File: src/rtl/addsub_pkg.sv
// Shared definitions for the addsub_pipe execution unit: op encodings,
// default geometry and saturation constants.
package addsub_pkg;

    localparam int unsigned DEF_WIDTH  = 16;
    localparam int unsigned DEF_LANE_W = 4;
    localparam int unsigned MAX_W      = 64;

    typedef enum logic [1:0] {
        OP_ADD  = 2'b00,
        OP_SUB  = 2'b01,
        OP_PADD = 2'b10,
        OP_PSUB = 2'b11
    } op_e;

    // Most positive w-bit two's complement value, zero-extended to MAX_W.
    function automatic logic [MAX_W-1:0] sat_pos(input int unsigned w);
        logic [MAX_W-1:0] r;
        r = '0;
        for (int unsigned i = 0; i < MAX_W; i++) begin
            r[i] = (i + 1 < w);
        end
        return r;
    endfunction

    // Most negative w-bit two's complement value, zero-extended to MAX_W.
    function automatic logic [MAX_W-1:0] sat_neg(input int unsigned w);
        logic [MAX_W-1:0] r;
        r = '0;
        for (int unsigned i = 0; i < MAX_W; i++) begin
            r[i] = (i + 1 == w);
        end
        return r;
    endfunction

endpackage

File: src/rtl/addsub_pipe_if.sv
// Issue/writeback bundle for addsub_pipe: operand handshake in, result
// handshake and flags out.
interface addsub_pipe_if
    import addsub_pkg::*;
#(
    parameter int unsigned WIDTH = DEF_WIDTH
);
    logic             in_valid;
    logic             in_ready;
    logic [1:0]       op;
    logic [WIDTH-1:0] a;
    logic [WIDTH-1:0] b;
    logic             out_valid;
    logic             out_ready;
    logic [WIDTH-1:0] result;
    logic             flag_n;
    logic             flag_z;
    logic             flag_v;
    logic             busy;

    modport master (
        output in_valid, op, a, b, out_ready,
        input  in_ready, out_valid, result, flag_n, flag_z, flag_v, busy
    );

    modport slave (
        input  in_valid, op, a, b, out_ready,
        output in_ready, out_valid, result, flag_n, flag_z, flag_v, busy
    );
endinterface

File: src/rtl/addsub_lane.sv
// One LANE_W-bit carry-lookahead block with carry-out and signed overflow
// of its own top bit.
module addsub_lane #(
    parameter int unsigned LANE_W = 4
) (
    input  logic [LANE_W-1:0] a,
    input  logic [LANE_W-1:0] b,
    input  logic              cin,
    output logic [LANE_W-1:0] sum,
    output logic              cout,
    output logic              ovf
);
    logic [LANE_W-1:0] g;
    logic [LANE_W-1:0] p;
    logic [LANE_W:0]   c;
    logic              prod;
    logic              acc;

    // Each carry is a flat sum of products of g/p/cin, so no carry depends on another.
    always_comb begin
        g    = a & b;
        p    = a ^ b;
        c    = '0;
        c[0] = cin;
        prod = 1'b1;
        acc  = 1'b0;
        for (int unsigned i = 0; i < LANE_W; i++) begin
            prod = 1'b1;
            acc  = g[i];
            for (int unsigned k = i; k > 0; k--) begin
                prod = prod & p[k];
                acc  = acc | (prod & g[k-1]);
            end
            prod     = prod & p[0];
            acc      = acc | (prod & cin);
            c[i+1]   = acc;
        end
    end

    assign sum  = p ^ c[LANE_W-1:0];
    assign cout = c[LANE_W];
    assign ovf  = (a[LANE_W-1] == b[LANE_W-1]) & (sum[LANE_W-1] != a[LANE_W-1]);

endmodule

File: src/rtl/addsub_pipe.sv
// Two-stage pipelined add/sub unit with full-width and lane-wise packed modes.
// Define ADDSUB_SAT_EN to saturate overflowing units instead of wrapping.
module addsub_pipe
    import addsub_pkg::*;
#(
    parameter int unsigned WIDTH  = DEF_WIDTH,
    parameter int unsigned LANE_W = DEF_LANE_W
) (
    input logic         clk,
    input logic         rst_n,
    addsub_pipe_if.slave bus
);
    localparam int unsigned LANES = WIDTH / LANE_W;

    generate
        if ((WIDTH % LANE_W) != 0 || WIDTH > MAX_W || LANE_W < 2) begin : g_bad_geometry
            $error("addsub_pipe: WIDTH must be a multiple of LANE_W (LANE_W >= 2, WIDTH <= 64)");
        end
    endgenerate

    logic             s1_valid;
    logic [WIDTH-1:0] s1_a;
    logic [WIDTH-1:0] s1_b;
    op_e              s1_op;

    logic             s2_valid;
    logic [WIDTH-1:0] s2_res;
    logic             s2_n;
    logic             s2_z;
    logic             s2_v;

    logic s2_adv;
    logic s1_adv;
    logic accept;

    assign s2_adv       = !s2_valid | bus.out_ready;
    assign s1_adv       = !s1_valid | s2_adv;
    assign accept       = bus.in_valid & s1_adv;
    assign bus.in_ready = s1_adv;

    always_ff @(posedge clk or negedge rst_n) begin
        if (!rst_n) begin
            s1_valid <= 1'b0;
            s1_a     <= '0;
            s1_b     <= '0;
            s1_op    <= OP_ADD;
        end else if (s1_adv) begin
            s1_valid <= bus.in_valid;
            if (accept) begin
                s1_a  <= bus.a;
                s1_b  <= bus.b;
                s1_op <= op_e'(bus.op);
            end
        end
    end

    logic              sub;
    logic              packed_mode;
    logic [WIDTH-1:0]  b_eff;
    logic [LANES-1:0]  lane_cin;
    logic [LANES-1:0]  lane_cout;
    logic [LANES-1:0]  lane_ovf;
    logic [WIDTH-1:0]  raw_sum;

    assign sub         = (s1_op == OP_SUB)  | (s1_op == OP_PSUB);
    assign packed_mode = (s1_op == OP_PADD) | (s1_op == OP_PSUB);
    assign b_eff       = sub ? ~s1_b : s1_b;

    // Packed modes re-inject the subtract bit at every lane instead of chaining.
    generate
        for (genvar l = 0; l < LANES; l++) begin : g_lane
            if (l == 0) begin : g_first
                assign lane_cin[l] = sub;
            end else begin : g_rest
                assign lane_cin[l] = packed_mode ? sub : lane_cout[l-1];
            end

            addsub_lane #(.LANE_W(LANE_W)) u_lane (
                .a   (s1_a[l*LANE_W +: LANE_W]),
                .b   (b_eff[l*LANE_W +: LANE_W]),
                .cin (lane_cin[l]),
                .sum (raw_sum[l*LANE_W +: LANE_W]),
                .cout(lane_cout[l]),
                .ovf (lane_ovf[l])
            );
        end
    endgenerate

    logic [WIDTH-1:0] fin_res;
    logic             fin_v;

    always_comb begin
        fin_res = raw_sum;
        fin_v   = packed_mode ? |lane_ovf : lane_ovf[LANES-1];
`ifdef ADDSUB_SAT_EN
        // The A sign of an overflowing unit gives the overflow direction.
        if (packed_mode) begin
            for (int unsigned l = 0; l < LANES; l++) begin
                if (lane_ovf[l]) begin
                    fin_res[l*LANE_W +: LANE_W] = s1_a[l*LANE_W + LANE_W - 1]
                        ? LANE_W'(sat_neg(LANE_W)) : LANE_W'(sat_pos(LANE_W));
                end
            end
        end else if (lane_ovf[LANES-1]) begin
            fin_res = s1_a[WIDTH-1] ? WIDTH'(sat_neg(WIDTH)) : WIDTH'(sat_pos(WIDTH));
        end
`endif
    end

    always_ff @(posedge clk or negedge rst_n) begin
        if (!rst_n) begin
            s2_valid <= 1'b0;
            s2_res   <= '0;
            s2_n     <= 1'b0;
            s2_z     <= 1'b0;
            s2_v     <= 1'b0;
        end else if (s2_adv) begin
            s2_valid <= s1_valid;
            if (s1_valid) begin
                s2_res <= fin_res;
                s2_n   <= fin_res[WIDTH-1];
                s2_z   <= (fin_res == '0);
                s2_v   <= fin_v;
            end
        end
    end

    assign bus.out_valid = s2_valid;
    assign bus.result    = s2_res;
    assign bus.flag_n    = s2_n;
    assign bus.flag_z    = s2_z;
    assign bus.flag_v    = s2_v;
    assign bus.busy      = s1_valid | s2_valid;

endmodule

File: src/flat_wrapper.sv
// flat-port wrapper written by rule: the top's interface ports become plain ports
module addsub_pipe_flat import addsub_pkg::*;
#(
    parameter int unsigned WIDTH  = DEF_WIDTH,
    parameter int unsigned LANE_W = DEF_LANE_W
)
  (clk, rst_n, bus_in_valid, bus_op, bus_a, bus_b, bus_out_ready, bus_in_ready, bus_out_valid, bus_result, bus_flag_n, bus_flag_z, bus_flag_v, bus_busy);
  addsub_pipe_if #(.WIDTH(WIDTH)) bus_i ();
  input logic clk;
  input logic rst_n;
  input wire logic [$bits(bus_i.in_valid)-1:0] bus_in_valid;
  input wire logic [$bits(bus_i.op)-1:0] bus_op;
  input wire logic [$bits(bus_i.a)-1:0] bus_a;
  input wire logic [$bits(bus_i.b)-1:0] bus_b;
  input wire logic [$bits(bus_i.out_ready)-1:0] bus_out_ready;
  output wire logic [$bits(bus_i.in_ready)-1:0] bus_in_ready;
  output wire logic [$bits(bus_i.out_valid)-1:0] bus_out_valid;
  output wire logic [$bits(bus_i.result)-1:0] bus_result;
  output wire logic [$bits(bus_i.flag_n)-1:0] bus_flag_n;
  output wire logic [$bits(bus_i.flag_z)-1:0] bus_flag_z;
  output wire logic [$bits(bus_i.flag_v)-1:0] bus_flag_v;
  output wire logic [$bits(bus_i.busy)-1:0] bus_busy;
  assign bus_i.in_valid = bus_in_valid;
  assign bus_i.op = bus_op;
  assign bus_i.a = bus_a;
  assign bus_i.b = bus_b;
  assign bus_i.out_ready = bus_out_ready;
  assign bus_in_ready = bus_i.in_ready;
  assign bus_out_valid = bus_i.out_valid;
  assign bus_result = bus_i.result;
  assign bus_flag_n = bus_i.flag_n;
  assign bus_flag_z = bus_i.flag_z;
  assign bus_flag_v = bus_i.flag_v;
  assign bus_busy = bus_i.busy;
  addsub_pipe #(.WIDTH(WIDTH), .LANE_W(LANE_W)) u_core (.clk(clk), .rst_n(rst_n), .bus(bus_i));
endmodule
File: config.mk
export PLATFORM = asap7
export DESIGN_NAME = addsub_pipe_flat
export DESIGN_NICKNAME = d
export VERILOG_FILES = /design/src/rtl/addsub_pkg.sv /design/src/rtl/addsub_pipe_if.sv /design/src/rtl/addsub_lane.sv /design/src/rtl/addsub_pipe.sv /design/src/flat_wrapper.sv
export SDC_FILE = /design/constraint.sdc
export NUM_CORES = 1
export LEC_CHECK = 0
export BUFFER_PORTS_ARGS = -buffer_cell BUFx4_ASAP7_75t_R
export CAP_MARGIN = 10
export CORE_MARGIN = 1
export CORE_UTILIZATION = 58
export CORNER = BC
export DETAILED_ROUTE_END_ITERATION = 8
export PLACE_DENSITY = 0.86
export SETUP_SLACK_MARGIN = 30.0
export SLEW_MARGIN = 25
export SYNTH_ARGS = -nofsm -noshare
export SYNTH_HDL_FRONTEND = slang
export SYNTH_SLANG_ARGS = --single-unit
export TNS_END_PERCENT = 5
File: constraint.sdc
# times in ps, capacitances in fF
create_clock -name clk -period 491 [get_ports clk]
set_clock_uncertainty 10 [all_clocks]
set_input_delay 49.1 -clock clk [delete_from_list [all_inputs] [get_ports clk]]
set_output_delay 49.1 -clock clk [all_outputs]
set_load 3 [all_outputs]
File: asap7_excerpts/config.mk
# From asap7/config.mk (excerpt)
# The design's config.mk overrides what is set with ?=.
export DONT_USE_CELLS          = *x1p*_ASAP7* *xp*_ASAP7*
export DONT_USE_CELLS          += SDF* ICG*
export PLACE_DENSITY ?= 0.60
export MIN_ROUTING_LAYER       ?= M2
export MIN_CLK_ROUTING_LAYER   ?= M4
export MAX_ROUTING_LAYER       ?= M7
File: asap7_excerpts/tech.lef
# From asap7/lef/asap7_tech_1x_201209.lef (excerpt)
LAYER M2
  TYPE ROUTING ;
  DIRECTION HORIZONTAL ;
  WIDTH 0.018 ;
  PITCH 0.045 0.036 ;
END M2
LAYER M3
  TYPE ROUTING ;
  DIRECTION VERTICAL ;
  PITCH 0.036 ;
  WIDTH 0.018 ;
END M3
LAYER M4
  TYPE ROUTING ;
  DIRECTION HORIZONTAL ;
  PITCH 0.048 ;
  WIDTH 0.024 ;
END M4
LAYER M5
  TYPE ROUTING ;
  DIRECTION VERTICAL ;
  PITCH 0.048 ;
  WIDTH 0.024 ;
END M5
LAYER M6
  TYPE ROUTING ;
  DIRECTION HORIZONTAL ;
  PITCH 0.064 ;
  WIDTH 0.032 ;
END M6
LAYER M7
  TYPE ROUTING ;
  DIRECTION VERTICAL ;
  PITCH 0.064 ;
  WIDTH 0.032 ;
  TYPE ROUTING ;
  DIRECTION VERTICAL ;
END M7
# From asap7/lef/asap7sc7p5t_28_R_1x_220121a.lef (excerpt)
SITE asap7sc7p5t
  CLASS CORE ;
  SIZE 0.054 BY 0.270 ;
END asap7sc7p5t
File: asap7_excerpts/setRC.tcl
# From asap7/setRC.tcl (excerpt)
# Resistance in kohm and capacitance in fF, per um of wire. Final timing uses extracted values instead.
set_layer_rc -layer M2 -resistance 4.62311E-02 -capacitance 1.84542E-01
set_layer_rc -layer M3 -resistance 3.63251E-02 -capacitance 1.53955E-01
set_layer_rc -layer M4 -resistance 2.03083E-02 -capacitance 1.89434E-01
set_layer_rc -layer M5 -resistance 1.93005E-02 -capacitance 1.71593E-01
set_layer_rc -layer M6 -resistance 1.18619E-02 -capacitance 1.76146E-01
set_layer_rc -layer M7 -resistance 1.25311E-02 -capacitance 1.47030E-01
set_wire_rc -signal -resistance 3.23151E-02 -capacitance 1.73323E-01
set_wire_rc -clock -resistance 5.13971E-02 -capacitance 1.44549E-01
File: asap7_excerpts/cells.lib
/* Parts of the Liberty data used for synthesis and timing (excerpt, values as in the source).
   Cells: for some kinds of gate, the type with the most instances after synthesis of run 1. It also
   covers part of the worst setup path after synthesis of run 1. Some of that path's arcs have their
   delay table, in full. Further tables are examples, with their first few index points only. All
   files have the units and conditions of the first. Everything else is left out. */
/* asap7/lib/NLDM/asap7sc7p5t_AO_RVT_FF_nldm_211120.lib.gz */
library (asap7sc7p5t_AO_RVT_FF_nldm_211120) {
  delay_model : table_lookup;
  capacitive_load_unit (1,ff);
  leakage_power_unit : "1pW";
  time_unit : "1ps";
  voltage_unit : "1V";
  input_threshold_pct_fall : 50;
  input_threshold_pct_rise : 50;
  nom_temperature : 0;
  nom_voltage : 0.77;
  output_threshold_pct_fall : 50;
  output_threshold_pct_rise : 50;
  slew_lower_threshold_pct_fall : 10;
  slew_lower_threshold_pct_rise : 10;
  slew_upper_threshold_pct_fall : 90;
  slew_upper_threshold_pct_rise : 90;
  operating_conditions (PVT_0P77V_0C) {
    process : 1;
    temperature : 0;
    voltage : 0.77;
  }
  cell (AO21x1_ASAP7_75t_R) {
    area : 0.08748;
    leakage_power () {
      value : 82.0151;
    }
    pin (Y) {
      direction : output;
      function : "(A1 * A2) + (B)";
      max_capacitance : 46.08;
    }
    pin (A1) {
      direction : input;
      capacitance : 0.620008;
    }
    pin (A2) {
      direction : input;
      capacitance : 0.634173;
    }
    pin (B) {
      direction : input;
      capacitance : 0.634463;
    }
  }
}
/* asap7/lib/NLDM/asap7sc7p5t_INVBUF_RVT_FF_nldm_220122.lib.gz */
library (asap7sc7p5t_INVBUF_RVT_FF_nldm_211120) {
  lu_table_template (delay_template_7x7_x1) {
    variable_1 : input_net_transition;
    variable_2 : total_output_net_capacitance;
  }
  cell (INVx1_ASAP7_75t_R) {
    area : 0.04374;
    leakage_power () {
      value : 32.6162;
    }
    pin (Y) {
      direction : output;
      function : "!A";
      max_capacitance : 46.08;
      timing () {
        related_pin : "A";
        timing_sense : negative_unate;
        timing_type : combinational;
        cell_rise (delay_template_7x7_x1) {
          index_1 ("5, 10, 20, 40, 80, 160, 320");
          index_2 ("0.72, 1.44, 2.88, 5.76, 11.52, 23.04, 46.08");
          values ( \
            "5.14806, 7.10554, 10.9386, 18.4988, 33.611, 63.8098, 124.057", \
            "6.61307, 8.77241, 12.5882, 20.1878, 35.2695, 65.3812, 125.717", \
            "8.68634, 11.5546, 16.0743, 23.6779, 38.7117, 68.7532, 129.057", \
            "11.5826, 15.3862, 21.4407, 30.6086, 45.8807, 76.0423, 136.01", \
            "15.5679, 20.7902, 28.861, 41.2033, 59.6935, 89.9615, 149.886", \
            "21.3729, 28.3053, 39.0587, 55.8996, 80.5968, 117.616, 178.899", \
            "30.1036, 39.2435, 53.6985, 75.924, 109.691, 159.007, 233.942" \
          );
        }
      }
    }
    pin (A) {
      direction : input;
      capacitance : 0.683716;
    }
  }
}
/* asap7/lib/NLDM/asap7sc7p5t_SIMPLE_RVT_FF_nldm_211120.lib.gz */
library (asap7sc7p5t_SIMPLE_RVT_FF_nldm_250407) {
  lu_table_template (delay_template_7x7) {
    variable_1 : input_net_transition;
    variable_2 : total_output_net_capacitance;
  }
  cell (AND4x1_ASAP7_75t_R) {
    area : 0.10206;
    pin (Y) {
      direction : output;
      function : "(A * B * C * D)";
      max_capacitance : 46.08;
      timing () {
        related_pin : "B";
        timing_sense : positive_unate;
        timing_type : combinational;
        cell_rise (delay_template_7x7) {
          index_1 ("5, 10, 20, 40, 80, 160, 320");
          index_2 ("0.72, 1.44, 2.88, 5.76, 11.52, 23.04, 46.08");
          values ( \
            "20.3351, 23.2283, 28.0631, 36.4554, 51.9949, 82.307, 142.704", \
            "21.2481, 24.134, 28.9659, 37.358, 52.9047, 83.2212, 143.623", \
            "23.2168, 26.0965, 30.9288, 39.3194, 54.8652, 85.2012, 145.603", \
            "26.3191, 29.2817, 34.2178, 42.7747, 58.3775, 88.7442, 149.107", \
            "30.9595, 33.9873, 38.9708, 47.5331, 63.3393, 93.8658, 154.26", \
            "37.8233, 40.9792, 46.0885, 54.7429, 70.5113, 101.122, 161.884", \
            "48.0208, 51.5069, 56.9477, 65.8693, 81.8156, 112.438, 173.087" \
          );
        }
      }
    }
    pin (A) {
      direction : input;
      capacitance : 0.65759;
    }
    pin (B) {
      direction : input;
      capacitance : 0.613859;
    }
    pin (C) {
      direction : input;
      capacitance : 0.612111;
    }
    pin (D) {
      direction : input;
      capacitance : 0.630056;
    }
  }
  cell (NOR2x1_ASAP7_75t_R) {
    area : 0.08748;
    cell_leakage_power : 45.8729;
    leakage_power () {
      value : 45.8729;
    }
    pin (Y) {
      direction : output;
      function : "(!A * !B)";
      max_capacitance : 46.08;
    }
    pin (A) {
      direction : input;
      capacitance : 1.08944;
    }
    pin (B) {
      direction : input;
      capacitance : 1.10419;
    }
  }
  cell (OR4x1_ASAP7_75t_R) {
    area : 0.10206;
    pin (Y) {
      direction : output;
      function : "(A) + (B) + (C) + (D)";
      max_capacitance : 46.08;
      timing () {
        related_pin : "D";
        timing_sense : positive_unate;
        timing_type : combinational;
        cell_fall (delay_template_7x7) {
          index_1 ("5, 10, 20, 40, 80, 160, 320");
          index_2 ("0.72, 1.44, 2.88, 5.76, 11.52, 23.04, 46.08");
          values ( \
            "25.4774, 28.3551, 33.0621, 40.9857, 55.1036, 82.0395, 135.341", \
            "26.2724, 29.148, 33.85, 41.7729, 55.8902, 82.8226, 136.125", \
            "27.7786, 30.6621, 35.3639, 43.2724, 57.4055, 84.3501, 137.654", \
            "30.1552, 33.0999, 37.8695, 45.8455, 59.9948, 86.9274, 140.229", \
            "33.5614, 36.5843, 41.473, 49.6212, 63.9987, 91.0379, 144.367", \
            "39.403, 42.5948, 47.7187, 56.1561, 70.6351, 97.8213, 151.307", \
            "50.4451, 53.9127, 59.4377, 68.282, 83.3181, 110.779, 164.325" \
          );
        }
      }
    }
    pin (A) {
      direction : input;
      capacitance : 0.65693;
    }
    pin (B) {
      direction : input;
      capacitance : 0.613645;
    }
    pin (C) {
      direction : input;
      capacitance : 0.612334;
    }
    pin (D) {
      direction : input;
      capacitance : 0.630443;
    }
  }
}
/* asap7/lib/NLDM/asap7sc7p5t_SEQ_RVT_FF_nldm_220123.lib */
library (asap7sc7p5t_SEQ_RVT_FF_nldm_220123) {
  power_lut_template (passive_power_template_7x1) {
    variable_1 : input_transition_time;
  }
  cell (DFFASRHQNx1_ASAP7_75t_R) {
    area : 0.37908;
    leakage_power () {
      value : 190.671;
    }
    pin (QN) {
      direction : output;
      function : "IQN";
      max_capacitance : 46.08;
    }
    pin (CLK) {
      direction : input;
      capacitance : 0.503152;
      internal_power () {
        when : "(!D * !RESETN * !SETN * !QN)";
        rise_power (passive_power_template_7x1) {
          index_1 ("5, 10, 20");
          values ( \
            "0.3345, 0.32966, 0.324972" \
          );
        }
      }
    }
    pin (D) {
      direction : input;
      capacitance : 0.623429;
    }
    pin (RESETN) {
      direction : input;
      capacitance : 0.802909;
    }
    pin (SETN) {
      direction : input;
      capacitance : 1.16446;
    }
    ff (IQN,IQNN) {
      clear : "!SETN";
      clocked_on : "CLK";
      next_state : "!D";
      preset : "!RESETN";
    }
  }
}
# ---- The excerpt's cells in the synthesized netlist of run 1
# cell_type n area_um2
set synth_cell_usage {}
lappend synth_cell_usage {DFFASRHQNx1 54 20.470}
lappend synth_cell_usage {INVx1 48 2.100}
lappend synth_cell_usage {AO21x1 46 4.024}
lappend synth_cell_usage {NOR2x1 44 3.849}
lappend synth_cell_usage {AND4x1 4 0.408}
lappend synth_cell_usage {OR4x1 4 0.408}
lappend synth_cell_usage {{types not in the excerpt (28)} 177 21.024}
lappend synth_cell_usage {{all cells} 377 52.284}

# ---- Cell delays on the worst setup path before layout of run 1
# No wires, ideal clock.
dict set report synth_launch {
  path_type {register to register}
  launch_clock_arrival_ps 0.0
}
# cell_type arc edge_in_out input_transition_ps fanout load_cap_fF cell_delay_ps t_out_ps
set synth_arcs {}
lappend synth_arcs {DFFASRHQNx1 {CLK to QN} {rise to fall} 0.0 4 4.42 50.4 50.4}
lappend synth_arcs {XOR2x2 {A to Y} {fall to fall} 34.1 3 2.03 28.3 78.7}
lappend synth_arcs {AND5x1 {D to Y} {fall to fall} 10.6 1 0.63 18.2 96.9}
lappend synth_arcs {AO21x1 {B to Y} {fall to fall} 6.5 1 0.65 15.1 112.0}
lappend synth_arcs {OR3x1 {C to Y} {fall to fall} 6.9 2 1.56 23.0 135.0}
lappend synth_arcs {OR4x1 {B to Y} {fall to fall} 12.7 2 1.76 29.2 164.1}
lappend synth_arcs {AO31x2 {A2 to Y} {fall to fall} 15.2 3 3.13 18.8 183.0}
lappend synth_arcs {AOI21x1 {A1 to Y} {fall to rise} 10.9 3 4.54 18.4 201.3}
lappend synth_arcs {FAx1 {B to CON} {rise to fall} 31.4 1 0.68 18.6 220.0}
lappend synth_arcs {INVx1 {A to Y} {fall to rise} 25.1 1 2.24 15.2 235.2}
lappend synth_arcs {FAx1 {B to SN} {rise to fall} 19.3 2 1.18 36.0 271.3}
lappend synth_arcs {OR4x1 {D to Y} {fall to fall} 29.6 1 0.63 28.6 299.8}
lappend synth_arcs {OR4x1 {D to Y} {fall to fall} 9.7 1 1.10 27.8 327.6}
lappend synth_arcs {NOR2x1 {B to Y} {fall to rise} 12.2 1 0.61 7.4 335.0}
lappend synth_arcs {AND4x1 {B to Y} {rise to rise} 9.1 1 0.63 20.7 355.7}
lappend synth_arcs {AND4x1 {D to Y} {rise to rise} 9.8 2 0.87 22.7 378.5}
lappend synth_arcs {OA211x2 {B to Y} {rise to rise} 11.3 1 0.44 19.3 397.7}
lappend synth_arcs {OA211x2 {B to Y} {rise to rise} 7.2 1 0.63 18.8 416.6}
lappend synth_arcs {OR3x1 {C to Y} {rise to rise} 7.8 1 0.62 11.5 428.0}
dict set report synth_path_end {
  t_arrival_ps 428.0
  t_required_ps 466.4
  path_slack_ps 38.3
}

==> metrics.log, run 1 <==
[metrics] number of synthesized register bits: 54
[metrics] power density cells: between 10,000 and 15,000 mW/mm²
[metrics] GRT busiest layer: M2
[metrics] critical path capture point type: register
[metrics] Diodes inserted: 0
[metrics] via/cell ratio: between 6 and 7
[metrics] sum of overflow across all layers after global routing: 0
[metrics] largest family of logic cells by synthesized area: compound AO/OA/AOI/OAI gates
[metrics] Pins Over Slew Limit: 0
[metrics] Worst Path Required: between 500 and 600 ps
[metrics] crit-path cells: BUFx6f > XNOR2x2 > NOR2x1 > AOI22x1 > INVx1 > OR4x1 > AO31x2 > AOI21x1 > FAx1 > INVx1 > FAx1 > OR4x1 > OR4x1 > NOR2x1 > AND4x1 > AND4x1 > OA211x2 > OA211x2 > OR3x1
[metrics] proportion of register bits with asynchronous set or reset after synthesis: 1.000
[metrics] number of top-level pins: 60
[metrics] M3 global-route usage: 0.1839
[metrics] Root Driver: BUFx2
[metrics] sequential share of the synthesized area: 0.3915
[metrics] most repeated library cell on the critical path: OR4x1
[metrics] maximum fanout count along the critical path: 9
[metrics] initial core utilization: 0.6027
[metrics] mean cell area of the mapped netlist: approximately 0.14 µm²
[metrics] Vert. Die Dim: between 10 and 15 µm
[metrics] Routed wire per std cell: approximately 1.7 µm
[metrics] cell accounting for the most synthesized area: DFFASRHQNx1
[metrics] signed area change from the synthesized netlist to the final layout: 23.59%
[metrics] CTS sink cnt: 54
[metrics] total number of yosys warnings: 1
[metrics] initial drt markers: 108
[metrics] M4 Track Usage GR: 0.02495
[metrics] number of instances resized during post-cts repair: 0
[metrics] clock buffer depth: 2
[metrics] Reg clk slew, reported paths: about 34 ps
[metrics] first-pass GRT wire length: between 1.5 and 2 mm
[metrics] deepest level of the CTS H-tree: 2
[metrics] grt M2 use: 0.1958
[metrics] crit path time final: 463.6 ps
[metrics] DRC: 0
[metrics] Chip Width: ~11 µm
[metrics] mapped cell area: ~52 µm²
[metrics] post-layout util: 0.7449
[metrics] Final HPWL DP: roughly 710 µm
[metrics] number of vias in the routed layout: 3,714
[metrics] synthesized-area fraction occupied by adder cells: 0.03486
[metrics] sort of element at the start of the critical path: register
[metrics] layout cell share with drive strength beyond 1: 0.3805
[metrics] worst slew pin tran: ~140 ps
[metrics] Final Hold Violating Endpoints: 0
[metrics] Total Nets Final: 546
[metrics] compound-gate portion of the synthesized area: 0.2100
[metrics] TritonCTS clock tree: built
[metrics] Max-Cap Viols: 0
[metrics] outcome: finished, final reports clean
[metrics] Core Box Area: 86.75 µm²
[metrics] normalized max-slew margin: 0.5756
[metrics] buffers added on ports: 59
[metrics] Detailed Routing Iterations Pass 1: 3
[metrics] weighted congestion reported at the end of routability-driven placement: 0.5605
[metrics] setup repair after global routing missed its margin: true
[metrics] simple logic cell fraction of the synthesized area: 0.1804
[metrics] Primary FF master, synth: DFFASRHQNx1
[metrics] Num CTS Buffers: 5
[metrics] post-route setup TNS: 0 ps
[metrics] count of antenna-violating nets left after detailed routing: 0
[metrics] Total Routed Length: around 940 µm
[metrics] fraction of the cycle the final worst path needs: 0.9442
[metrics] standard-cell row count: 34
[metrics] distinct cell type count after synthesis: 34
[metrics] Largest stage delay, worst path: around 59 ps
[metrics] area share of the largest cell type after synthesis: 0.3915
[metrics] leading post-synthesis cells by cell area: DFFASRHQNx1 39%, AO21x1 7.7%, XNOR2x2 7.7%, NOR2x1 7.4%, INVx1 4.0%
[metrics] maximum frequency from static timing analysis: 2.157 GHz
[metrics] cell with the biggest individual delay on the critical path: DFFASRHQNx1
[metrics] arrival time at the worst endpoint: 484 ps
[metrics] number of instances in the synthesized netlist: ~380
[metrics] worst setup path category: reg2reg
[metrics] peak supply drop: roughly 3.7 mV
[metrics] leakage component of the power: ~0.035 µW
[metrics] synthesized-area fraction occupied by xor and xnor cells: 0.1074
[metrics] via count of the first global-routing pass: 3,472
[metrics] Die Outline Area: roughly 130 µm²
[metrics] latest clock arrival within the worst-skew pair: around 42 ps
[metrics] Tightest Hold Check Type: in2async
[metrics] Setup-failing EPs final: 0
[metrics] global-route usage over all layers: 0.08856
[metrics] pin count of the biggest net entering global routing: 69
layout by cell type (no fill, tap or decap):
cell         synthesis  layout
NOR3x1               1       1
FAx1                 7       7
OR3x1               15      15
OA21x2              17      17
BUFx8                0       3
TIEHIx1              1      54
AOI22x1              1       1
BUFx16f              0       2
AOI21x1              5       5
OAI21x1              4       4
AO31x2               1       1
NOR2x1              44      44
OAI22x1              1       1
INVx2                1       1
OR5x1                1       1
AND2x2              13      13
MAJx2                3       3
XNOR2x2             25      25
OA22x2               3       3
OA222x2              1       1
AND4x1               4       4
AND5x1               1       1
OR2x2                5       5
AOI211x1             4       4
BUFx2               17       7
BUFx4                0      59
AO21x1              46      46
AND3x1               6       6
AO211x2              1       1
OA211x2             18      18
BUFx6f               3       3
NAND2x1             11      11
BUFx3                1      19
XOR2x2              10      10
DFFASRHQNx1         54      54
OR4x1                4       4
INVx1               48      48
through the flow:
step | hold WS, ps | setup slack (ps) | area (µm²) | std cells | total power [µW]
after floorplan | 22.20 | 38.33 | 54.60 | 430 | 577.2
after global placement | 28.28 | 20.71 | 61.43 | 542 | 662.4
after detailed placement | 28.59 | 12.89 | 61.43 | 542 | 667.2
after CTS | 2.415 | 31.07 | 63.73 | 565 | 772.1
after global routing | 6.149 | 18.34 | 64.62 | 570 | 803.2
final | 4.753 | 27.40 | 64.62 | 570 | 777.7
flip-flops by register name, summed over array words and instances (netlist names):
signal / cells
u_core.bus.result: 15
u_core.bus.flag_n: 1
u_core.s1_op: 2
u_core.bus.flag_z: 1
u_core.s1_valid: 1
u_core.bus.out_valid: 1
u_core.s1_a: 16
u_core.bus.flag_v: 1
u_core.s1_b: 16
critical path, delay by kind of cell, from the launching register on:
family,cells,cell delay [ps]
XOR/XNOR,1,26
flip-flops,1,59
AO/OA/AOI/OAI,5,85
adder cells (fa/ha/maj),2,56
AND/OR/NAND/NOR,8,163
buffers and inverters,3,49
report_power, final:
part | switching, µW | internal, µW
clock | 50.6 | 41.5
sequential | 33.5 | 199
combinational | 205 | 247
synthesized netlist by cell type (all sizes together) (3+ instances only):
| master | instances |
|---|---|
| OR2 | 5 |
| AOI21 | 5 |
| AND2 | 13 |
| XOR2 | 10 |
| OA21 | 17 |
| AO21 | 46 |
| AND4 | 4 |
| OA211 | 18 |
| FA | 7 |
| OAI21 | 4 |
| BUF | 21 |
| XNOR2 | 25 |
| OR3 | 15 |
| NOR2 | 44 |
| DFFASRHQN | 54 |
| INV | 49 |
| MAJ | 3 |
| NAND2 | 11 |
| AND3 | 6 |
| AOI211 | 4 |
| OR4 | 4 |
| OA22 | 3 |
cell families after synthesis:
family,Yosys count
simple gates,105
compound gates,102
buf+inv,70
flops,54
xor+xnor,35
fa+ha+maj,10
other cells,1
metal layers:
metal / vias to the layer above / wire (µm)
M7: - / 0
M3: 247 / 483
M2: 2005 / 315
M1: 1420 / -
M6: 0 / 0
M4: 42 / 105
M5: 0 / 39
area by class of cell:
class	count	area (µm²)
multi-input cells	252	27.85
fillers	421	22.13
repair buffers	85	8.908
well taps	68	1.983
flip-flops and latches	54	20.47
tie cells	54	2.362
clock buffers	8	0.8894
inverters	49	2.158
path summary, 6_finish.rpt:
kind | endpoint | start | slack [ps] | cells past startpoint
setup / recovery | u_core.bus.flag_z | u_core.s1_op[0] | 27 | 19
hold / removal | u_core.s1_a[1] | rst_n | 5 | 1
setup reg to reg | u_core.bus.flag_z | u_core.s1_op[0] | 27 | 19
hold reg to reg | u_core.bus.result[10] | u_core.bus.result[10] | 29 | 1
max in group asynchronous | u_core.bus.result[3] | rst_n | 436 | 1
min in group clk | u_core.s1_valid | bus_in_valid | 9 | 3
timing repair:
item	CTS	global route
gates cloned	1	0
hold buffers	0	1
pin swaps	11	6
hold endpoints to repair	0	1
setup endpoints to repair	1	1
setup buffers	14	2
Note: power is estimated with default switching activity, not from simulation.
==> run 2, diff against run 1 <==
- ABC_AREA: default -> 1
- CORE_ASPECT_RATIO: default -> 0.6
- CORE_MARGIN: 1 -> 1.2
- PLACE_DENSITY: 0.86 -> 0.87
==> run 2 against run 1 <==
Maximum frequency up 3.9%; via count decreased by 12%; first-iteration DRC count is 43% lower; worst setup slack better by 17 ps; global-route usage down 0.36 points; hold slack lost 1.7 ps; total power decreased by 7.6%; die area grew 1.8%; sequential power is 2% lower; routed wire length decreased by 6.3%; non-clock buffer count fell by 24; critical endpoint unchanged; largest cell class unchanged; largest power group unchanged.
==> metrics.log, run 2 <==
[metrics] outcome: finished, final reports clean (unchanged)
[metrics] critical path capture point type: register (unchanged)
[metrics] number of instances in the synthesized netlist: 351 (was 377)
[metrics] maximum fanout count along the critical path: 10 (was 9)
[metrics] last element of the critical path: u_core.bus.flag_z (unchanged)
[metrics] Diodes inserted: 0 (unchanged)
[metrics] total number of yosys warnings: 1 (unchanged)
[metrics] M2 routed wirelength after detailed routing: 326 µm (was 315 µm)
[metrics] Num CTS Buffers: 5 (unchanged)
[metrics] post-route setup TNS: 0 ps (unchanged)
[metrics] global-route usage over all layers: 0.08497 (was 0.08856)
[metrics] sequential share of the synthesized area: 0.4230 (was 0.3915)
[metrics] combinational cell fraction of total power: 0.574 (was 0.582)
[metrics] worst slew pin tran: 127.3 ps (was 135.8 ps)
[metrics] peak supply drop: 2.680 mV (was 3.715 mV)
[metrics] library cell with the highest instance count after synthesis: INVx1 (was DFFASRHQNx1)
[metrics] count of antenna-violating nets left after detailed routing: 0 (unchanged)
[metrics] number of instances resized during post-cts repair: 0 (unchanged)
[metrics] weighted congestion reported at the end of routability-driven placement: 0.5844 (was 0.5605)
[metrics] mean cell area of the mapped netlist: 0.1379 µm² (was 0.1387 µm²)
[metrics] Pins Over Slew Limit: 0 (unchanged)
[metrics] Root Driver: BUFx4 (was BUFx2)
[metrics] DRC: 0 (unchanged)
[metrics] sort of element at the start of the critical path: register (unchanged)
[metrics] final setup slack of the worst path: 44.66 ps (was 27.40 ps)
[metrics] Final Hold Violating Endpoints: 0 (unchanged)
[metrics] latest clock arrival within the worst-skew pair: 45 ps (was 42 ps)
[metrics] Sw Ratio: 0.3957 (was 0.3722)
[metrics] CTS sink cnt: 54 (unchanged)
[metrics] post-route insts no fill: 508 (was 570)
[metrics] Core Box Area: 79.10 µm² (was 86.75 µm²)
[metrics] crit-path cells: BUFx3 > XOR2x2 > NAND2x1 > INVx1 > NOR2x1 > AOI21x1 > AND2x2 > OAI21x1 > AOI21x1 > FAx1 > INVx1 > FAx1 > NOR2x1 > AND5x1 > AND4x1 > AND5x1 > NAND2x1 > OAI21x1 (was BUFx6f > XNOR2x2 > NOR2x1 > AOI22x1 > INVx1 > OR4x1 > AO31x2 > AOI21x1 > FAx1 > INVx1 > FAx1 > OR4x1 > OR4x1 > NOR2x1 > AND4x1 > AND4x1 > OA211x2 > OA211x2 > OR3x1)
[metrics] M3 layer wire length in the routed design: 409 µm (was 483 µm)
[metrics] startpoint of the lowest-slack register-to-register path: u_core.s1_op[0] (unchanged)
[metrics] Detailed Routing Iterations Pass 1: 3 (unchanged)
[metrics] cell with the biggest individual delay on the critical path: DFFASRHQNx1 (unchanged)
[metrics] commonest cells in the netlist: 55 x INVx1, 54 x DFFASRHQNx1, 37 x NAND2x1 (was 54 x DFFASRHQNx1, 48 x INVx1, 46 x AO21x1)
[metrics] share of total power in the clock network: 0.109 (was 0.118)
[metrics] Routed wire per std cell: 1.740 µm (was 1.654 µm)
[metrics] crit path time final: 446.3 ps (was 463.6 ps)
[metrics] TritonCTS clock tree: built (unchanged)
[metrics] post-CTS setup repair buffer count: 0 (was 14)
[metrics] Primary FF master, synth: DFFASRHQNx1 (unchanged)
[metrics] top library cells by usage in the layout, fill and taps aside: 64 x BUFx4, 55 x INVx1, 54 x DFFASRHQNx1, 54 x TIEHIx1, 37 x NAND2x1 (was 59 x BUFx4, 54 x DFFASRHQNx1, 54 x TIEHIx1, 48 x INVx1, 46 x AO21x1)
[metrics] total placed cells including tap cells: 501 (was 542)
[metrics] number of top-level pins: 60 (unchanged)
[metrics] buffers added on ports: 59 (unchanged)
[metrics] Die Outline Area: 134.5 µm² (was 132.1 µm²)
[metrics] clock buffer depth: 2 (unchanged)
[metrics] worst setup path category: reg2reg (unchanged)
[metrics] number of vias in the routed layout: 3,252 (was 3,714)
[metrics] Reg power frac: 0.317 (was 0.299)
[metrics] deepest level of the CTS H-tree: 2 (unchanged)
[metrics] total of fill cells in the finished design: 441 (was 421)
[metrics] maximum frequency from static timing analysis: 2.240 GHz (was 2.157 GHz)
[metrics] via count of the first global-routing pass: 3,021 (was 3,472)
[metrics] setup slack, reg-to-reg: 45 ps (was 27 ps)
[metrics] initial core utilization: 0.6118 (was 0.6027)
[metrics] proportion of register bits with asynchronous set or reset after synthesis: 1.000 (unchanged)
[metrics] pin count of the biggest net entering global routing: 55 (was 69)
[metrics] Chip Width: 14.19 µm (was 11.49 µm)
[metrics] standard-cell row count: 25 (was 34)
[metrics] Worst Reg2Reg Path Length in Cells: 18 (was 19)
[metrics] Worst Path Required: 512 ps (about the same)
[metrics] Largest stage delay, worst path: 76 ps (was 59 ps)
[metrics] normalized max-slew margin: 0.6021 (was 0.5756)
[metrics] number of synthesized register bits: 54 (unchanged)
[metrics] hold buffer count at cts: 0 (unchanged)
[metrics] leading post-synthesis cells by cell area: DFFASRHQNx1 42%, XOR2x2 8.0%, NAND2x1 6.7%, AO21x1 6.5%, NOR2x1 6.1% (was DFFASRHQNx1 39%, AO21x1 7.7%, XNOR2x2 7.7%, NOR2x1 7.4%, INVx1 4.0%)
[metrics] Tightest Hold Check Type: in2reg (was in2async)
[metrics] Reg clk slew, reported paths: 20 ps (was 34 ps)
[metrics] layout cell share with drive strength beyond 1: 0.2882 (was 0.3805)
[metrics] initial drt markers: 62 (was 108)
[metrics] power density cells: 12,410 mW/mm² (was 12,040 mW/mm²)
[metrics] Vert. Die Dim: 9.475 µm (was 11.49 µm)
[metrics] sum of overflow across all layers after global routing: 0 (unchanged)
[metrics] pre-CTS setup slack: 48.00 ps (was 12.89 ps)
[metrics] setup repair after global routing missed its margin: false (was true)
[metrics] Setup-failing EPs final: 0 (unchanged)
[metrics] Crit. Startpoint: u_core.s1_op[0] (unchanged)
[metrics] via/cell ratio: 6.402 (was 6.516)
[metrics] distinct cell type count after synthesis: 28 (was 34)
[metrics] signed area change from the synthesized netlist to the final layout: 19.61% (was 23.59%)
[metrics] Total Nets Final: 503 (was 546)
[metrics] Total Routed Length: 884 µm (was 943 µm)
[metrics] first-pass GRT wire length: 1.433 mm (was 1.562 mm)
[metrics] leakage component of the power: 0.03033 µW (was 0.03527 µW)
[metrics] internal power summed over all cells: 434.1 µW (was 488.2 µW)
[metrics] commonest non-fill, non-tap cell in the layout: BUFx4 (unchanged)
[metrics] arrival time at the worst endpoint: 467 ps (was 484 ps)
[metrics] cell accounting for the most synthesized area: DFFASRHQNx1 (unchanged)
[metrics] Max-Cap Viols: 0 (unchanged)
[metrics] detailed-routed wire length on M4: 118 µm (was 105 µm)
[metrics] reg-to-reg endpoint: u_core.bus.flag_z (unchanged)
[metrics] mapped cell area: 48.39 µm² (was 52.28 µm²)
[metrics] Sw Pwr: 284.2 µW (was 289.5 µW)
[metrics] area share of the largest cell type after synthesis: 0.4230 (was 0.3915)
[metrics] minimum hold slack: 3.036 ps (was 4.753 ps)
[metrics] Final HPWL DP: 707.6 µm (was 712.8 µm)
[metrics] fraction of the cycle the final worst path needs: 0.9090 (was 0.9442)
-- run 2: changes by cell type in the layout (fill, tap and decap cells not counted), sizes merged, moves of 4 or more --
cell   delta
NOR2     -10
OAI21     +6
XNOR2    -20
AO21     -10
OA21      +5
INV       +8
BUF      -25
NAND2    +26
AND3     +15
XOR2     +17
OR2       -4
OR3      -15
OA211    -17
AND2      -5
-- run 2: layout make-up --
type,count,area (µm²),share of cell area
sequential,54,20.47,0.3537
tie,54,2.362,0.04081
timing repair buffer,61,6.197,0.1071
tap,50,1.458,0.02519
inverter,57,2.522,0.04358
multi-input combinational,225,24.22,0.4184
clock buffer,7,0.6561,0.01134
-- run 2: stage by stage --
stage	cell area [µm²]	utilization	power, µW
6_report	57.88	0.7318	718.3
5_1_grt	57.88	0.7318	744.5
4_1_cts	57.88	0.7318	720.4
3_5_place_dp	57.23	0.7235	644.0
3_3_place_gp	57.23	0.7235	638.1
2_1_floorplan	50.71	-	554.9
-- run 2: power by group through the flow --
stage	combinational, µW	sequential, µW	clock [µW]
floorplan	328	227	0
global placement	406	232	0
detailed placement	412	232	0
CTS	413	228	79.2
global route	431	230	83.7
finish	412	228	78.2
-- run 2: kinds of logic after synthesis --
group	synth area share
simple gates	0.1961
compound gates	0.1678
buf+inv	0.07563
flops	0.4230
xor+xnor	0.1070
fa+ha+maj	0.02953
other cells	0.0009039
-- run 2: worst max-delay path, delay by kind of cell, from the launching register on --
family,cells,cell delay (ps)
AO/OA/AOI/OAI,4,48
XOR/XNOR,1,30
adder cells (fa/ha/maj),2,66
buffers and inverters,3,63
AND/OR/NAND/NOR,8,139
flip-flops,1,76
-- run 2: worst min-delay path by stage --
stage	start	endpoint	slack (ps)	cells after the start
CTS	bus_out_ready	u_core.bus.out_valid	3	2
global route	bus_out_ready	u_core.bus.out_valid	1	2
finish	bus_out_ready	u_core.bus.out_valid	3	2
global placement	u_core.s1_valid	u_core.bus.out_valid	34	1
floorplan	rst_n	u_core.bus.flag_n	22	0
detailed placement	u_core.s1_valid	u_core.bus.out_valid	35	1
-- run 2: metal layers --
metal,up-vias,GRT usage,share of wire
M4,40,0.03387,0.13
M1,1238,-,-
M7,-,0,0
M6,0,0,0
M5,0,0.02295,0.034
M2,1754,0.1983,0.37
M3,220,0.1616,0.46
==> run 3, diff against run 2 <==
- PLACE_DENSITY: 0.87 -> 0.86
- SYNTH_HIERARCHICAL: default -> 1
- SYNTH_MINIMUM_KEEP_SIZE: default -> 0
==> run 3 against run 2 <==
Sequential share of layout area down 1.6 points; hold slack better by 1.1 ps; global-route usage down 1.0 points; clock-buffer cell count down 1; via count down 1.7%; die area up 3.9%; final cell count up 3.3%; routed wire length down 8.8%; largest cell class unchanged.
==> metrics.log, run 3 <==
[metrics] outcome: finished, final reports clean (unchanged)
[metrics] signed area change from the synthesized netlist to the final layout: 19.30% (was 19.61%)
[metrics] worst setup path category: reg2reg (unchanged)
[metrics] standard-cell row count: 26 (was 25)
[metrics] hold buffer count at cts: 0 (unchanged)
[metrics] leakage component of the power: 0.03080 µW (was 0.03033 µW)
[metrics] Final Hold Violating Endpoints: 0 (unchanged)
[metrics] post-route setup TNS: 0 ps (unchanged)
[metrics] maximum frequency from static timing analysis: 2.234 GHz (was 2.240 GHz)
[metrics] Num CTS Buffers: 5 (unchanged)
[metrics] crit path time final: 447.7 ps (was 446.3 ps)
[metrics] detailed-routed wire length on M4: 92 µm (was 118 µm)
[metrics] initial core utilization: 0.6033 (was 0.6118)
[metrics] Setup-failing EPs final: 0 (unchanged)
[metrics] global-route usage over all layers: 0.07498 (was 0.08497)
[metrics] clock buffer depth: 2 (unchanged)
[metrics] sort of element at the start of the critical path: register (unchanged)
[metrics] TritonCTS clock tree: built (unchanged)
[metrics] Final HPWL DP: 665.8 µm (was 707.6 µm)
[metrics] arrival time at the worst endpoint: 468 ps (was 467 ps)
[metrics] layout cell share with drive strength beyond 1: 0.2495 (was 0.2882)
[metrics] Total Routed Length: 806 µm (was 884 µm)
[metrics] sum of overflow across all layers after global routing: 0 (unchanged)
[metrics] critical path capture point type: register (unchanged)
[metrics] total number of yosys warnings: 37 (was 1)
[metrics] maximum fanout count along the critical path: 5 (was 10)
[metrics] Core Box Area: 84.16 µm² (was 79.10 µm²)
[metrics] cell area reported after detailed placement: 59.38 µm² (was 57.23 µm²)
[metrics] via count of the first global-routing pass: 2,946 (was 3,021)
[metrics] highest routed layer: M5 (unchanged)
[metrics] Pins Over Slew Limit: 0 (unchanged)
[metrics] deepest level of the CTS H-tree: 2 (unchanged)
[metrics] DRC: 0 (unchanged)
[metrics] Routed wire per std cell: 1.535 µm (was 1.740 µm)
[metrics] buffers added on ports: 59 (unchanged)
[metrics] area of all sequential standard cells: 20.47 µm² (unchanged)
[metrics] via/cell ratio: 6.088 (was 6.402)
[metrics] Max-Cap Viols: 0 (unchanged)
[metrics] startpoint of the lowest-slack register-to-register path: u_core/s1_op[0] (was u_core.s1_op[0])
[metrics] post-route cell area: 60.57 µm² (was 57.88 µm²)
[metrics] top library cells by usage in the layout, fill and taps aside: 78 x NOR2x1, 64 x BUFx4, 55 x INVx1, 54 x DFFASRHQNx1, 54 x TIEHIx1 (was 64 x BUFx4, 55 x INVx1, 54 x DFFASRHQNx1, 54 x TIEHIx1, 37 x NAND2x1)
[metrics] Chip Width: 14.48 µm (was 14.19 µm)
[metrics] number of top-level pins: 60 (unchanged)
[metrics] first-pass GRT wire length: 1.352 mm (was 1.433 mm)
[metrics] Reg clk slew, reported paths: 23 ps (was 20 ps)
[metrics] total of fill cells in the finished design: 418 (was 441)
[metrics] Total Nets Final: 518 (was 503)
[metrics] CTS sink cnt: 54 (unchanged)
[metrics] pin count of the biggest net entering global routing: 55 (unchanged)
[metrics] mean cell area of the mapped netlist: 0.1414 µm² (was 0.1379 µm²)
[metrics] Tightest Hold Check Type: in2reg (unchanged)
[metrics] count of antenna-violating nets left after detailed routing: 0 (unchanged)
[metrics] Worst Path Required: 512 ps (about the same)
[metrics] M3 layer wire length in the routed design: 357 µm (was 409 µm)
[metrics] worst slew pin tran: 208.3 ps (was 127.3 ps)
[metrics] setup repair after global routing missed its margin: false (unchanged)
[metrics] number of instances in the synthesized netlist: 359 (was 351)
[metrics] source of the worst hold timing path: bus_out_ready (unchanged)
[metrics] number of instances resized during post-cts repair: 0 (unchanged)
[metrics] Diodes inserted: 0 (unchanged)
[metrics] mapped cell area: 50.77 µm² (was 48.39 µm²)
[metrics] fraction of the cycle the final worst path needs: 0.9118 (was 0.9090)
[metrics] multi-input logic area: 26.35 µm² (was 24.22 µm²)
[metrics] number of vias in the routed layout: 3,196 (was 3,252)
[metrics] Root Driver: BUFx4 (unchanged)
[metrics] Vert. Die Dim: 9.647 µm (was 9.475 µm)
[metrics] power density cells: 12,670 mW/mm² (was 12,410 mW/mm²)
[metrics] M2 routed wirelength after detailed routing: 327 µm (was 326 µm)
[metrics] Die Outline Area: 139.7 µm² (was 134.5 µm²)
[metrics] Detailed Routing Iterations Pass 1: 3 (unchanged)
[metrics] peak supply drop: 3.584 mV (was 2.680 mV)
[metrics] initial drt markers: 70 (was 62)
[metrics] commonest non-fill, non-tap cell in the layout: NOR2x1 (was BUFx4)
[metrics] normalized max-slew margin: 0.3492 (was 0.6021)
[metrics] weighted congestion reported at the end of routability-driven placement: 0.5682 (was 0.5844)
[metrics] latest clock arrival within the worst-skew pair: 45 ps (about the same)
[metrics] Crit. Startpoint: u_core/s1_op[0] (was u_core.s1_op[0])
==> run 3: timing repair <==
action                                  CTS  global route
setup buffers                             2             2
endpoints found under the setup margin    1             1
pin swaps                                 1             2
==> run 3: area by class of cell <==
| type | count | area share |
|---|---|---|
| Clock buffer | 6 | 0.01131 |
| Clock inverter | 2 | 0.002407 |
| Inverter | 55 | 0.03972 |
| Multi-Input combinational cell | 236 | 0.4350 |
| Sequential cell | 54 | 0.3380 |
| Tap cell | 52 | 0.02504 |
| Tie cell | 54 | 0.03900 |
| Timing Repair Buffer | 66 | 0.1095 |
==> run 3: per-layer routing <==
layer | GRT usage | up-vias
M7 | 0 | -
M6 | 0 | 0
M5 | 0.02036 | 0
M4 | 0.02841 | 28
M3 | 0.1352 | 194
M2 | 0.1829 | 1735
M1 | - | 1239
==> run 3: metrics by stage <==
stage	setup slack (ps)	hold WS (ps)	util	cells	power (µW)
2_1_floorplan	53.93	22.20	-	412	589.1
3_5_place_dp	27.73	29.29	0.7056	513	678.5
6_report	43.28	4.111	0.7197	525	767.4
5_1_grt	30.81	2.977	0.7197	525	797.7
4_1_cts	40.65	3.470	0.7176	523	766.1
3_3_place_gp	38.78	29.25	0.7056	513	671.8
==> run 3: worst paths after layout <==
path / to / slack [ps] / cells after the start
setup reg to reg: u_core/bus.flag_z / 43 / 21
min in group asynchronous: u_core/bus.out_valid / 7 / 1
hold reg to reg: u_core/s1_a[12] / 30 / 1
hold / removal: u_core/bus.out_valid / 4 / 2
setup / recovery: u_core/bus.flag_z / 43 / 21
max in group asynchronous: u_core/s1_op[0] / 437 / 1
==> run 3: worst max-delay path, stage by stage, from the launching register on <==
cell and delay (ps):
DFFASRHQNx1 58, XOR2x2 35, XNOR2x2 28, NOR2x2 12, NAND2x1 10, AOI21x1 7
AO21x1 21, MAJx2 22, NAND2x1 10, AOI21x1 7, AO21x1 21, MAJx2 22
NAND2x1 10, AOI21x1 7, AO21x1 19, FAx1 33, FAx1 42, BUFx3 19
NOR2x1 6, AND2x2 15, NAND2x1 7, OAI21x1 9
==> run 3: report_power, final <==
| group | switching (µW) | internal [µW] |
|---|---|---|
| Combinational | 229 | 208 |
| Clock | 53.2 | 36.0 |
| Sequential | 35.2 | 206 |
